===== config.mk =====
export PLATFORM = ihp-sg13g2
export DESIGN_NAME = piso_tx
export DESIGN_NICKNAME = d
export VERILOG_FILES = /design/src/rtl/piso_tx.sv
export SDC_FILE = /design/constraint.sdc
export NUM_CORES = 1
export LEC_CHECK = 0
export BUFFER_PORTS_ARGS = -buffer_cell sg13g2_buf_2
export CAP_MARGIN = 20
export CORE_UTILIZATION = 45
export DETAILED_ROUTE_END_ITERATION = 6
export PLACE_DENSITY = 0.64
export SYNTH_ARGS = -nofsm -noshare
export SYNTH_HDL_FRONTEND = slang
export SYNTH_SLANG_ARGS = --single-unit

===== constraint.sdc =====
create_clock -name clk -period 3.3 [get_ports clk]
set_input_delay 0.165 -clock clk [delete_from_list [all_inputs] [get_ports clk]]
set_output_delay 0.165 -clock clk [all_outputs]
set_load 0.02 [all_outputs]

===== src/rtl/piso_tx.sv =====
// piso_tx: framed parallel-in serial-out transmitter (start, data, optional even parity, stop)
module piso_tx #(
    parameter int WIDTH     = 8,
    parameter bit PARITY_EN = 1'b1,
    parameter bit MSB_FIRST = 1'b1
) (
    input  logic             clk,
    input  logic             rst,
    input  logic [WIDTH-1:0] din,
    input  logic             load,
    output logic             ready,
    output logic             sout,
    output logic             busy,
    output logic             done
);
    localparam int CW = (WIDTH > 1) ? $clog2(WIDTH) : 1;
    localparam logic [2:0] S_IDLE   = 3'd0;
    localparam logic [2:0] S_START  = 3'd1;
    localparam logic [2:0] S_DATA   = 3'd2;
    localparam logic [2:0] S_PARITY = 3'd3;
    localparam logic [2:0] S_STOP   = 3'd4;

    logic [2:0]       st_q, st_d;
    logic [CW-1:0]    cnt_q, cnt_d;
    logic [WIDTH-1:0] sh_q, sh_d, ord;
    logic             par_q, par_d;
    logic             sout_q, sout_d, ready_q, ready_d, busy_q, busy_d, done_q, done_d;
    logic             accept;

    assign accept = load && ready_q;

    always_comb begin
        st_d  = st_q;
        cnt_d = cnt_q;
        sh_d  = sh_q;
        par_d = par_q;
        case (st_q)
            S_IDLE, S_STOP: begin
                st_d = accept ? S_START : S_IDLE;
                sh_d = accept ? din : sh_q;
                par_d = accept ? ^din : par_q;
            end
            S_START: begin
                st_d  = S_DATA;
                cnt_d = '0;
            end
            S_DATA: begin
                st_d  = (cnt_q == CW'(WIDTH - 1)) ? (PARITY_EN ? S_PARITY : S_STOP) : S_DATA;
                cnt_d = (cnt_q == CW'(WIDTH - 1)) ? cnt_q : cnt_q + 1'b1;
            end
            S_PARITY: st_d = S_STOP;
            default:  st_d = S_IDLE;
        endcase
    end

    // Bit order is resolved once so DATA always indexes by the counter directly.
    for (genvar i = 0; i < WIDTH; i++) begin : g_ord
        assign ord[i] = MSB_FIRST ? sh_d[WIDTH-1-i] : sh_d[i];
    end

    // Outputs are registered from the next state so they line up with it.
    always_comb begin
        sout_d  = (st_d == S_START) ? 1'b1 :
                  (st_d == S_DATA) ? ord[cnt_d] :
                  (st_d == S_PARITY) ? par_d : 1'b0;
        ready_d = (st_d == S_IDLE) || (st_d == S_STOP);
        busy_d  = (st_d != S_IDLE);
        done_d  = (st_d == S_STOP);
    end

    always_ff @(posedge clk) begin
        if (rst) begin
            st_q    <= S_IDLE;
            cnt_q   <= '0;
            sh_q    <= '0;
            par_q   <= 1'b0;
            sout_q  <= 1'b0;
            ready_q <= 1'b1;
            busy_q  <= 1'b0;
            done_q  <= 1'b0;
        end else begin
            st_q    <= st_d;
            cnt_q   <= cnt_d;
            sh_q    <= sh_d;
            par_q   <= par_d;
            sout_q  <= sout_d;
            ready_q <= ready_d;
            busy_q  <= busy_d;
            done_q  <= done_d;
        end
    end

    assign sout  = sout_q;
    assign ready = ready_q;
    assign busy  = busy_q;
    assign done  = done_q;
endmodule


# Yosys cells after proc, flatten, opt, wreduce, memory -nomap -nowiden
# Cells that the tools add are included.
# op_classes
n_addsub,1
mul,0
div_mod_pow,0
magnitude_cmp,1
n_eq_ne,9
n_shift,0
muxes,14
bitwise,0
reduce_logical,7
# op_table
operator,count
2-to-1 mux 8 bit,2
== test 3 x 2 -> 1 bit (second input constant),4
one-hot mux 3 bit (4 select lines),1
== test 3 bit (second input constant),3
2-to-1 mux 1 bit,8
parity 8 bit,1
== test 3 x 1 -> 1 bit (second input constant),2
zero test 3 bit,2
one-hot mux 3 bit (2 select lines),1
< comparator 3 x 4 -> 1 bit (second input constant),1
adder 3 x 1 -> 3 bit (second input constant),1
binary-select mux 1 bit (select 3 bit),1
2-to-1 mux 3 bit,1
nonzero test 3 bit,1
OR reduction 2 bit,1
logical AND 1 bit,1
logical OR 1 bit,1
# word_totals
reg_bits,19
latch_bits,0
mem_bits_rw,0
romBits,0
input_bits,11
output_inout_bits,4
wordCells,40
n_memories,0

# Logic depth before layout (Yosys ltp)
# Gate-level depths: netlist of the first run.
# depth
word_depth,7
depth_mapped,8
mapped_depth_nobuf,6

# Least setup slack after synthesis of the first run
# OpenSTA, ideal clock, no wires.
# synth_timing
path_kind,reg2reg
startpoint,register st_q[2]
endpoint,register sout_q (netlist: sout)
setup_time_ps,117
t_arrival_ps,1108
required_ps,3183
setup_slack_ps,2075
stages_incl_launch_ff,8
n_path_buf,1
synth_period_minus_slack_ps,1225
cell_sequence,dfrbpq_1 -> nand2b_1 -> a21o_1 -> nand3_1 -> buf_1 -> mux2_1 -> a221oi_1 -> a21o_1
# synth_between
elab_chain_len,7
elab_cells_between_ends,18
cone_classes,eq/ne: 7; mux: 9; reduce/logical: 2
# synth_rtl
element,line_no,rtl
start: declaration,23,"logic [2:0] st_q, st_d;"
start signal: assignment,82,st_q <= st_d;
== test 3 bit / zero test 3 bit (equally long branches),37,case (st_q)
OR reduction 2 bit,37,
2-to-1 mux 8 bit / one-hot mux 3 bit (4 select lines) (equally long branches),37,
binary-select mux 1 bit (select 3 bit) / == test 3 x 2 -> 1 bit (equally long branches),"64, 65",
2-to-1 mux 1 bit (on tied branches),"64, 65",
2-to-1 mux 1 bit,64,(st_d == S_DATA) ? ord[cnt_d] :
2-to-1 mux 1 bit (*),63,sout_d = (st_d == S_START) ? 1'b1 :
end signal: assignment,86,sout_q <= sout_d;
end: declaration,27,"logic sout_q, sout_d, ready_q, ready_d, busy_q, busy_d, done_q, done_d;"
# Every way passes the cells marked *; elsewhere a longest branch is shown, timed or not. The select of a mux whose other input is x is not followed.
# A chain may end at the register's enable or synchronous reset.

# Worst setup path in the final report of the first run
# Same ends and word-level chain as after synthesis.

==> impl_summary.md, run 1 <==
Timing
For the finished layout, the period the worst path requires is between 1 and 1.5 ns. The worst relative slew slack is 89.0%. The max-fanout violation count is 0.

Setup repair after global routing left no endpoint under its margin. At the pin with the least slew margin, the transition time is about 0.28 ns. On the final layout, the worst hold slack is between 0.1 and 0.15 ns.

The number of hold violations in the final report was 0. In the finished design, the share of the clock period the worst path needs comes to 40.8%. The final-report setup violation count is 0. The post-route clock skew is 0.00166 ns.

Based on the critical path, the design can be clocked at up to 0.742 GHz. The number of max-slew violations in the final report is 0. Adding up every negative setup slack in the final design gives 0 ns.

Yosys
The fraction of synthesized cell area in xor and xnor cells is around 6%. For this run, the number of Yosys warnings is 1. The synthesized netlist devotes 18.9% of its cell area to compound gates. The synthesized instance count is 127. After synthesis, the largest family of logic cells by area is simple AND/OR/NAND/NOR gates.

The largest total area in the synthesized netlist belongs to sg13g2_dfrbpq_1. The share of the synthesized area in the top cell type is 45.6%. Summing every instance area after synthesis gives around 1900 µm². By area the synthesized netlist is led by sg13g2_dfrbpq_1 46%, sg13g2_a21oi_1 10%, sg13g2_xnor2_1 6.0%, sg13g2_nor2_1 4.9%, sg13g2_a21o_1 3.9%. Synthesis instantiated 24 different standard cells from the library. After synthesis, flip-flops and latches occupy 45.6% of the total area. The average footprint of a synthesized cell is 15.2 µm². The simple-gate area share of the yosys netlist is 18.9%. The share of synthesized area spent on multiplexers is 3.75%.

The number of register bits inferred by synthesis is 18.

Route
The routed wire length per instance is about 20 µm. In the routed layout, each cell is associated on average with a via count of 5.56. For this run, the detailed router's first-pass iteration total came to 4. The count of antenna-violating nets left after detailed routing is 0. The number of vias in the routed layout is a little over 900. The starting DRC count in detailed routing is between 100 and 150. The final routed wirelength across all metal layers is about 3300 µm. The detailed-route DRC error count is 0.

Setup path
Among cell families on the critical path, the largest total delay comes from compound AO/OA/AOI/OAI gates. Traced cell by cell, the critical path runs through nand2b_1, a21o_1, nand3_1, mux2_1, a221oi_1, a21o_1. Counting buffers and inverters, the worst setup path is 6 cells deep.

For the worst flop-to-flop path, the logic depth is 6. The worst register-to-register path ends at sout. The total buffers and inverters traversed by the critical path is 0.

The critical path starts at st_q[2]. The data arrival at the endpoint of the critical path is 1.43 ns. The type of element capturing the critical path is a flop.

The classification of the worst setup path is reg -> reg. The most critical setup path has its endpoint at sout. Among all stages on the critical path, the largest delay is contributed by sg13g2_dfrbpq_1. The start of the worst register-to-register path is st_q[2].

The critical path's largest stage delay is around 0.24 ns. The register-to-register setup slack is 1.95 ns. The worst setup path is launched from a flop. The dominant cell type by count on the critical path is sg13g2_a21o_1. The maximum fanout count along the critical path is 6. The data required time at the worst endpoint is 3.38 ns.

Floorplan
The number of ports placed on the die boundary is 15. For this configuration, the core starts out at a cell density of about half. The die covers 10100 µm². The number of standard-cell rows in the floorplan is 16. The core area is 3950 µm². The design received a total of 0 well taps at floorplan. The die height is a little over 100 µm.

The die is 101 µm wide.

Finish
From synthesis to final layout, the design area changed by 15.6%. Leaving out fill and tap cells, the most frequent cell in the layout is sg13g2_a21oi_1. In the layout the commonest cells are 22 x sg13g2_a21oi_1, 19 x sg13g2_buf_2, 18 x sg13g2_dfrbpq_1, 18 x sg13g2_tiehi. The share of cells above drive strength 1 is 13.2%. The final layout contains 178 nets. The number of antenna diodes in the final layout is 0.

Hold path
The start point of the worst min-delay path is rst. The tightest min-delay check is of the in -> reg type.

Power and ir drop
The maximum vdd ir drop is 1.91 mV. In this run the static leakage power is 112 nW. For this design the ratio of total power to cell area is approximately 230 nW/µm².

CTS
Counting every sink on the clock net gives 18. The count of cells resized by post-cts repair is 0. The count of hold-fix buffers inserted at cts is 0. TritonCTS built the clock tree. The total setup buffers inserted after CTS is 0. The clock insertion delay at the later pin of the skew report is 0.19 ns.

The number of buffers created by CTS is 5. The clock passes through at most 2 buffers. The tree is rooted in a sg13g2_buf_2. The maximum level of the CTS H-tree is 2. Clock-pin slew was measured on the worst setup and hold paths at roughly 0.060 ns.

Placement
The placer congestion estimate is 0.474. The total of buffers placed on input and output ports is 14. The half-perimeter wire length of the detailed placement result is about 2500 µm.

Global routing
The initial antenna violation count is 0. In the global route stage, overall resource usage came out at 5.16%. The largest net degree at the start of global routing is 9.

The number of global-route vias before repair is 957. The wire length of the first global-routing pass is 5490 µm. The overflow left after global routing is 0.

Job
Max-cap violations in this run came to 0.

Run status
The flow ran to the end, and the final reports show no timing, DRC or antenna violations.
## report_power, final
part,internal [mW],switching (mW)
Sequential,0.322,0.00756
Clock,0.0319,0.0483
Combinational,0.0432,0.0552
Total,0.398,0.111
## worst register-to-register path, stage by stage, from the launching register on
cell	delay, ns
sg13g2_dfrbpq_1	0.24
sg13g2_nand2b_1	0.14
sg13g2_a21o_1	0.13
sg13g2_nand3_1	0.24
sg13g2_mux2_1	0.20
sg13g2_a221oi_1	0.16
sg13g2_a21o_1	0.13
## how the worst min path moves through the flow
stage	end	slack, ns	cells after the start
after detailed placement	par_q	0.30	2
after global placement	par_q	0.30	2
final	st_q[1]	0.13	2
after floorplan	cnt_q[2]	0.22	1
after CTS	st_q[1]	0.11	2
after global routing	st_q[1]	0.10	2
## flip-flops by register name, indices dropped and copies added, names as in the netlist
| signal | flops |
|---|---|
| sout | 1 |
| st_q | 3 |
| sh_q | 8 |
| busy | 1 |
| ready | 1 |
| cnt_q | 3 |
| par_q | 1 |
## metrics by stage
stage               setup WS [ns]  cells  utilization, %  total power [mW]  area [µm²]
floorplan                    2.08    144               -             0.410        2060
detailed placement           1.98    160            55.2             0.433        2180
CTS                          1.95    167            56.6             0.513        2240
global placement             2.03    160            55.2             0.431        2180
finish                       1.95    167            56.6             0.509        2240
global route                 1.84    167            56.6             0.536        2240
## metal layers
metal | GRT usage, % | vias up | wire (µm)
Metal2 | 13.9 | 404 | 1720
Metal3 | 7.58 | 25 | 1400
Metal1 | - | 500 | -
Metal4 | 0 | 0 | 147
Metal5 | 0 | - | 0
## area by class of cell
type                    count  area [µm²]
inverters                  11        59.9
clock inverters             2        10.9
tie cells                  18         131
flip-flops and latches     18         882
multi-input cells          91         922
fillers                   242        1710
repair buffers             22         185
clock buffers               5        45.4
## kinds of logic (layout without fill, tap and decap cells)
family                    count (synthesis)  count (layout)
buffers and inverters                    17              40
muxes                                     4               4
AOI/OAI and AO/OA                        36              36
xor gates and xnor gates                  8               8
DFF                                      18              18
other                                     1              18
and+or+nand+nor                          43              43
## synth_stat cells (all sizes together)
cell and n:
buf 6, dfrbpq 18, inv 11, xnor2 8, and2 2, nor3 6, nor2b 5, a21o 6
nand3 2, tiehi 1, nor2 15, mux2 4, nand2 4, a21oi 22, nand2b 6, a22oi 1
o21ai 4, a221oi 3, nand4 1, or2 2
Power figures use the tool's default switching activity.
==> inputs of run 2 (changes only) <==
--- a/config.mk
+++ b/config.mk
@@ -9,7 +9,7 @@
 export CAP_MARGIN = 20
 export CORE_UTILIZATION = 45
 export DETAILED_ROUTE_END_ITERATION = 6
-export PLACE_DENSITY = 0.64
+export PLACE_DENSITY = 0.66
 export SYNTH_ARGS = -nofsm -noshare
 export SYNTH_HDL_FRONTEND = slang
 export SYNTH_SLANG_ARGS = --single-unit
==> constraint.sdc (replaced) <==
create_clock -name clk -period 1.18 [get_ports clk]
set_input_delay 0.059 -clock clk [delete_from_list [all_inputs] [get_ports clk]]
set_output_delay 0.059 -clock clk [all_outputs]
set_load 0.02 [all_outputs]
==> run 2 against run 1 <==
Non-clock buffer count increased by 13; sequential power increased to 2.8 times the previous value; global-route usage increased by 0.22 points; register-to-register slack got worse by 1.9 ns; critical path type unchanged; critical endpoint unchanged; largest cell class unchanged.
==> impl_summary.md, run 2 (same netlist as run 1, synthesis figures left out) <==
Run status
The flow ran to the end, and the final reports show no timing, DRC or antenna violations.

Finish
The top cell types in the final layout, fill and taps aside, are 23 x sg13g2_buf_2, 22 x sg13g2_a21oi_1, 18 x sg13g2_tiehi. The largest registers in the layout are sh_q: 8 flops, cnt_q: 3 flops, st_q: 3 flops. The repair_antennas step left the layout with diodes totalling 0. In the final design database the tool counted 191 nets.

After the flow finishes, the layout carries non-filler instances totaling 180. The register with the highest flop count is sh_q. The post-layout utilization of the core is about three fifths.

The register with the most flip-flops in the layout has 8 of them. The signed area change from the synthesized netlist to the final layout is 22.0%. Counting the fill cells in the layout gives 224. The post-route netlist has 18.3% of its cells at a drive strength greater than 1.

The library cell used most frequently in the layout, excluding fill and tap cells, is sg13g2_buf_2.

Timing
The number of hold violations in the final report is 0. At the pin with the least slew margin, the transition time is 0.186 ns. Across all hold checks on the routed design, the worst slack comes to 0.0581 ns. The max-fanout violation count came to 0.

Setup violations remaining at the end of the flow were counted as 0. The minimum clock period after layout is 1.14 ns. The worst relative slew slack is 92.6%. The clock arrives with just over 0.009 ns of skew. Setup repair after global routing could not meet its margin everywhere.

The number of max-slew violations in the final report is 0. For this run, the top clock speed supported by timing is 0.874 GHz. Dividing the final minimum period by the clock period gives a little over nine tenths.

Floorplan
The die covers roughly 10000 µm². The effective utilization at floorplan is around 50%. The count of inserted tapcells is 0. The width of the chip is 101 µm.

The core area is about 3900 µm². In this run the count of I/O pins placed on the die edge is 15. The number of standard-cell rows in the floorplan is 16. The die height is 101 µm.

Route
The iteration count of the initial detailed-routing pass is 4. After detailed routing, the average wire length per cell comes to 19.1 µm. The via density per instance is 5.31. The starting DRC count in detailed routing is 55. The detail route stage leaves a number of antenna-violating nets equal to 0. The final routed wirelength across all metal layers is 3440 µm. The detailed-route DRC error count is 0. The final route contains 955 vias.

CTS
CTS built an H-tree with a depth of 2. The clock root buffer master is sg13g2_buf_2. The tree built by TritonCTS fans out to 18 sinks.

TritonCTS built the clock tree. Counting along the longest clock path gives a buffer depth of 2. The clock insertion delay at the later pin of the skew report is 0.20 ns. The clock transition at the register clock pins on the worst setup and hold paths after CTS is 0.07 ns.

The number of clock buffers added by TritonCTS is 5.

Placement
Detailed placement ended at an HPWL of roughly 2700 µm. The total of buffers placed on input and output ports is 14. The placer congestion estimate is 0.471. The total instance count after detailed placement is 169.

Setup path
STA classifies the critical path startpoint as a flop. The register-to-register setup slack is 0.04 ns. The data arrival at the endpoint of the critical path is 1.23 ns.

The data required time at the worst endpoint is 1.26 ns. The critical path launch point is st_q[0]. Measured in cells, the most critical reg-to-reg path has a length of 8. Following the worst setup path forward leads to its endpoint at sout. The classification of the worst setup path is reg -> reg.

The worst setup path is captured at a flop. The critical register-to-register path endpoint is sout. The maximum fanout count along the critical path is 5. The start of the worst register-to-register path is st_q[0].

Power and ir drop
The share of total power dissipated in the clock network is 15.9%. For this design the static power due to leakage is roughly 110 nW. The internal power of the cells totals 1.14 mW. The combinational share of power is between 20% and 30%. Dividing total power by cell area gives a power density of between 600 and 700 nW/µm². The share of power burned in registers is a little over three fifths. The design draws 1.47 mW.

The total net switching power is 0.328 mW. The maximum vdd ir drop is 2.98 mV. The net switching fraction of the power is ~22%.

Hold path
The start point of the worst min-delay path is din[6]. The path class of the lowest-slack min-delay path is in -> reg.

Global routing
The global-route usage over all layers is under 10%. The largest net degree at the start of global routing is 9. The overflow left after global routing is 0. The first global-routing pass estimated approximately 5500 µm of wire. The initial antenna violation count is 0. The number of global-route vias before repair is 927.

Job
Max-cap violations in this run came to 0.
-- run 2: worst min path at each step --
stage                          end  slack (ns)  cells past startpoint
after floorplan           cnt_q[2]        0.11                      1
after global placement     sh_q[6]        0.27                      3
after detailed placement   sh_q[6]        0.27                      3
after CTS                  sh_q[6]        0.04                      3
after global routing       st_q[1]        0.06                      3
final                      sh_q[6]        0.06                      3
-- run 2: through the flow --
step | TNS, ns | setup WS (ns) | area, µm²
2_1_floorplan | 0 | 0.0256 | 2060
3_3_place_gp | 0 | 0.0174 | 2250
3_5_place_dp | -0.0549 | -0.0549 | 2250
4_1_cts | 0 | 0.00772 | 2330
5_1_grt | -0.0294 | -0.0294 | 2360
6_report | 0 | 0.0352 | 2360
-- run 2: repair_timing --
item / CTS / global route
hold endpoints to repair: 0 / 0
gates resized for setup: 1 / 5
pin swaps: 1 / 4
setup endpoints to repair: 1 / 3
setup buffers: 2 / 2
hold buffers: 0 / 0
-- run 2: cell type report --
type | count | area (µm²) | area share [%]
Multi-Input combinational cell | 91 | 929 | 39.4
Sequential cell | 18 | 891 | 37.7
Timing Repair Buffer | 35 | 294 | 12.5
Tie cell | 18 | 131 | 5.53
Inverter | 11 | 59.9 | 2.54
Clock buffer | 5 | 45.4 | 1.92
Clock inverter | 2 | 10.9 | 0.461
-- run 2: routing by layer --
layer | vias to the layer above | wire length [µm] | GRT usage (%)
Metal2 | 396 | 1940 | 15.2
Metal4 | 0 | 168 | 0
Metal1 | 527 | - | -
Metal3 | 32 | 1340 | 7.31
Metal5 | - | 0 | 0
-- run 2: worst max-delay path, stage by stage (launching register included) --
cell	delay [ns]
sg13g2_dfrbpq_2	0.22
sg13g2_nor2_2	0.04
sg13g2_buf_2	0.07
sg13g2_or2_1	0.10
sg13g2_nand3_1	0.04
sg13g2_buf_4	0.11
sg13g2_mux2_1	0.17
sg13g2_a221oi_1	0.14
sg13g2_a21o_1	0.13
-- run 2: power by group through the flow --
stage               sequential, mW  combinational [mW]  clock (mW)
floorplan                    0.944               0.207           0
global placement             0.935               0.289           0
detailed placement           0.936               0.294           0
CTS                          0.922               0.305       0.244
global route                 0.926               0.349       0.265
finish                       0.924               0.310       0.233
==> inputs of run 3 (changes only) <==
--- a/config.mk
+++ b/config.mk
@@ -7,9 +7,13 @@
 export LEC_CHECK = 0
 export BUFFER_PORTS_ARGS = -buffer_cell sg13g2_buf_2
 export CAP_MARGIN = 20
-export CORE_UTILIZATION = 45
+export CELL_PAD_IN_SITES_DETAIL_PLACEMENT = 2
+export CELL_PAD_IN_SITES_GLOBAL_PLACEMENT = 2
+export CORE_UTILIZATION = 33
 export DETAILED_ROUTE_END_ITERATION = 6
-export PLACE_DENSITY = 0.66
+export PLACE_DENSITY = 0.73
+export RECOVER_POWER = 50
 export SYNTH_ARGS = -nofsm -noshare
 export SYNTH_HDL_FRONTEND = slang
 export SYNTH_SLANG_ARGS = --single-unit
+export TNS_END_PERCENT = 30
==> run 3 against run 2 <==
Wire length is 19% higher; the flow now finishes with violations (negative setup slack); non-clock buffer count is 2 higher; clock skew is 0.0061 ns lower; largest power group unchanged; first-iteration DRC count is 33% lower; critical endpoint unchanged; highest routed layer unchanged.
==> impl_summary.md, run 3 (same netlist as run 1, synthesis figures left out) <==
Route
The final route contains 962 vias. The starting DRC count in detailed routing is 37. The final routed wirelength across all metal layers is around 4100 µm. The sum of Metal3 wire segment lengths after detailed routing is 1650 µm. The routed length on Metal2 is around 2500 µm. The routed wire length per instance is between 20 and 25 µm. After detailed routing, the number of remaining DRC violations is 0.

In this run the remaining antenna-violating nets after routing total 0. In the routed layout, each cell is associated on average with a via count of 5.29. The iteration count of the initial detailed-routing pass is 4.

Detailed routing placed a total of 10 µm of wire on Metal4.

Power and ir drop
The clock network accounts for between 15 and 20% of the total power. Of the total power, combinational logic draws 20.4%. The share of power burned in registers is 59.9%. Across the VDD grid, the largest voltage drop is 7.14 mV. The leakage power is 192 nW. In this run switching power makes up 22.1% of total power.

The total net switching power is 0.343 mW. The power density normalized to cell area is ~650 nW/µm². Cell internal power was estimated by the tool at 1.21 mW.

Finish
Relative to the synthesized area, the layout overhead comes to 23.7%. Leaving out fill and tap cells, the most frequent cell in the layout is sg13g2_buf_1. The library cells used most frequently in the layout, excluding fill and tap cells, are 23 x sg13g2_buf_1, 22 x sg13g2_a21oi_1, 18 x sg13g2_tiehi. Excluding fillers, the count of instances in the completed layout stands at 182. The layout has 386 filler cells. The multi-input combinational cells in the finished layout cover a total of ~930 µm². The number of antenna diodes in the final layout is 0. The largest registers in the layout are sh_q: 8 flops, cnt_q: 3 flops, st_q: 3 flops. The post-route cell area is 2390 µm².

The sequential cells in the finished layout cover a total of 891 µm². The share of cells above drive strength 1 is 15.4%. The number of flip-flops under the largest register name is 8. The register with the highest flop count is sh_q. The final net count is 193.

CTS
The clock passes through at most 2 buffers. The clock insertion delay at the later pin of the skew report is 0.19 ns. Buffers inserted to repair hold after CTS numbered 0. The clock tree from TritonCTS is done. The clock root buffer master is sg13g2_buf_4. The number of sinks handled by clock tree synthesis is 18. After clock tree synthesis, the clock-pin slew on the worst setup and hold paths is 0.04 ns. The H-tree was split into 2 levels.

In this run, CTS created clock tree buffers numbering 5.

Timing
The max-fanout violation count came to 0. The number of max-slew violations in the final report is 0. The post-route clock skew is 0.00306 ns. The ratio of final minimum period to clock period is 101%. The worst relative slew slack is 91.1%. Hold timing on the final database bottoms out at a slack of between 0.04 and 0.05 ns.

The minimum clock period after layout is 1.19 ns. The number of hold violations in the final report is 0. At the pin with the least slew margin, the transition time is 0.224 ns. Setup violations remaining at the end of the flow were counted as 1.

Across all setup checks in the final design, the least slack found is -0.00771 ns. Setup repair after global routing could not meet its margin everywhere. For this run, the top clock speed supported by timing is 0.842 GHz.

Run status
The flow ran to the end, but the final reports show violations. The checks that failed: negative setup slack.

Placement
Detailed placement ended at an HPWL of roughly 3300 µm. In this run, placement finished with an instance count of 171. The total of buffers placed on input and output ports is 14. After detailed placement, the total cell area comes to 2270 µm². The placer congestion estimate is approximately 0.47.

Setup path
At the worst endpoint, the arrival time is 1.26 ns. The signal on the critical path passes through buf_1, nor2_2, and2_2, buf_2, a221oi_1, mux2_1, a221oi_1, a21o_1. On the worst path, the slowest cell contributes a delay of 0.20 ns.

Of all nets on the critical path, the largest fanout is 8. The category of the worst setup path launch point is a flop. The data required time at the worst endpoint is roughly 1.3 ns. The dominant cell type by count on the critical path is sg13g2_a221oi_1. The worst setup path is of the reg -> reg kind. The type of element capturing the critical path is a flop. The slowest stage of the critical path is the sg13g2_dfrbpq_2 cell.

Floorplan
Once the floorplan was initialized, standard cells occupied 35.5% of the core. After floorplanning, the core was divided into 19 placement rows. After floorplanning, the core was sized to cover ~5400 µm². The flow inserted 0 tap cells.

In this run the vertical extent of the chip is 112 µm. 15 I/O pins were placed. In this run the horizontal extent of the chip is ~110 µm.

The die footprint is 12400 µm².

Hold path
The path class of the lowest-slack min-delay path is in -> reg.

Global routing
Entering global routing, the biggest net connects 9 pins. The global-route usage over all layers is 5.20%. After global routing the overflow that remains totals 0.

The initial antenna violation count was 0. The wire length of the first global-routing pass is 7060 µm. The number of global-route vias before repair came to 1088.

Job
Across the run, the number of max-cap violations was 0.
==> run 3: changes by cell type in the layout (fill, tap and decap cells not counted) <==
cell          delta
sg13g2_buf_4     +5
sg13g2_buf_2    -10
sg13g2_buf_1     +7
==> run 3: metrics by stage <==
| step | setup WS [ns] | TNS, ns | power (mW) | utilization (%) |
|---|---|---|---|---|
| after floorplan | 0.0256 | 0 | 1.15 | - |
| after global placement | 0.0243 | 0 | 1.23 | 41.6 |
| after detailed placement | -0.0609 | -0.0609 | 1.25 | 41.6 |
| after CTS | 0.0208 | 0 | 1.57 | 43.6 |
| after global routing | -0.112 | -0.112 | 1.64 | 43.9 |
| final | -0.00771 | -0.00771 | 1.55 | 43.9 |
==> run 3: worst max-delay path: cells and delay by family, from the launching register on <==
| kind | cells | cell delay, ns |
|---|---|---|
| compound gates | 3 | 0.31 |
| simple gates | 2 | 0.23 |
| flops | 1 | 0.20 |
| buf+inv | 2 | 0.21 |
| mux | 1 | 0.13 |
==> run 3: timing repair <==
| item | in CTS | in global routing |
|---|---|---|
| setup buffers | 2 | 2 |
| endpoints found under the setup margin | 1 | 2 |
| pin swaps | 1 | 5 |
| gates resized for setup | 1 | 3 |
==> run 3: final cells by class <==
class	instances	share of cell area, %
clock buffers	5	3.03
clock inverters	2	0.455
inverters	11	2.50
multi-input cells	91	38.8
flip-flops and latches	18	37.2
tie cells	18	5.46
repair buffers	37	12.5
==> run 3: layer usage <==
metal	vias to the layer above	GRT usage, %	share of wire [%]
Metal2	424	14.3	60
Metal3	4	7.42	40
Metal5	-	0	0
Metal1	534	-	-
Metal4	0	0	0.24
==> run 3: power by group through the flow <==
stage          combinational (mW)  clock [mW]  sequential (mW)
2_1_floorplan               0.207           0            0.944
3_3_place_gp                0.297           0            0.937
3_5_place_dp                0.308           0            0.939
4_1_cts                     0.319       0.324            0.929
5_1_grt                     0.361       0.347            0.935
6_report                    0.317       0.306            0.931
==> run 3: worst paths after layout <==
path / start / end / slack [ns] / cells past startpoint
max: st_q[0] / sout / -0.008 / 8
min: rst / sh_q[6] / 0.04 / 2
max reg2reg: st_q[0] / sout / -0.008 / 8
min reg2reg: par_q / par_q / 0.32 / 2
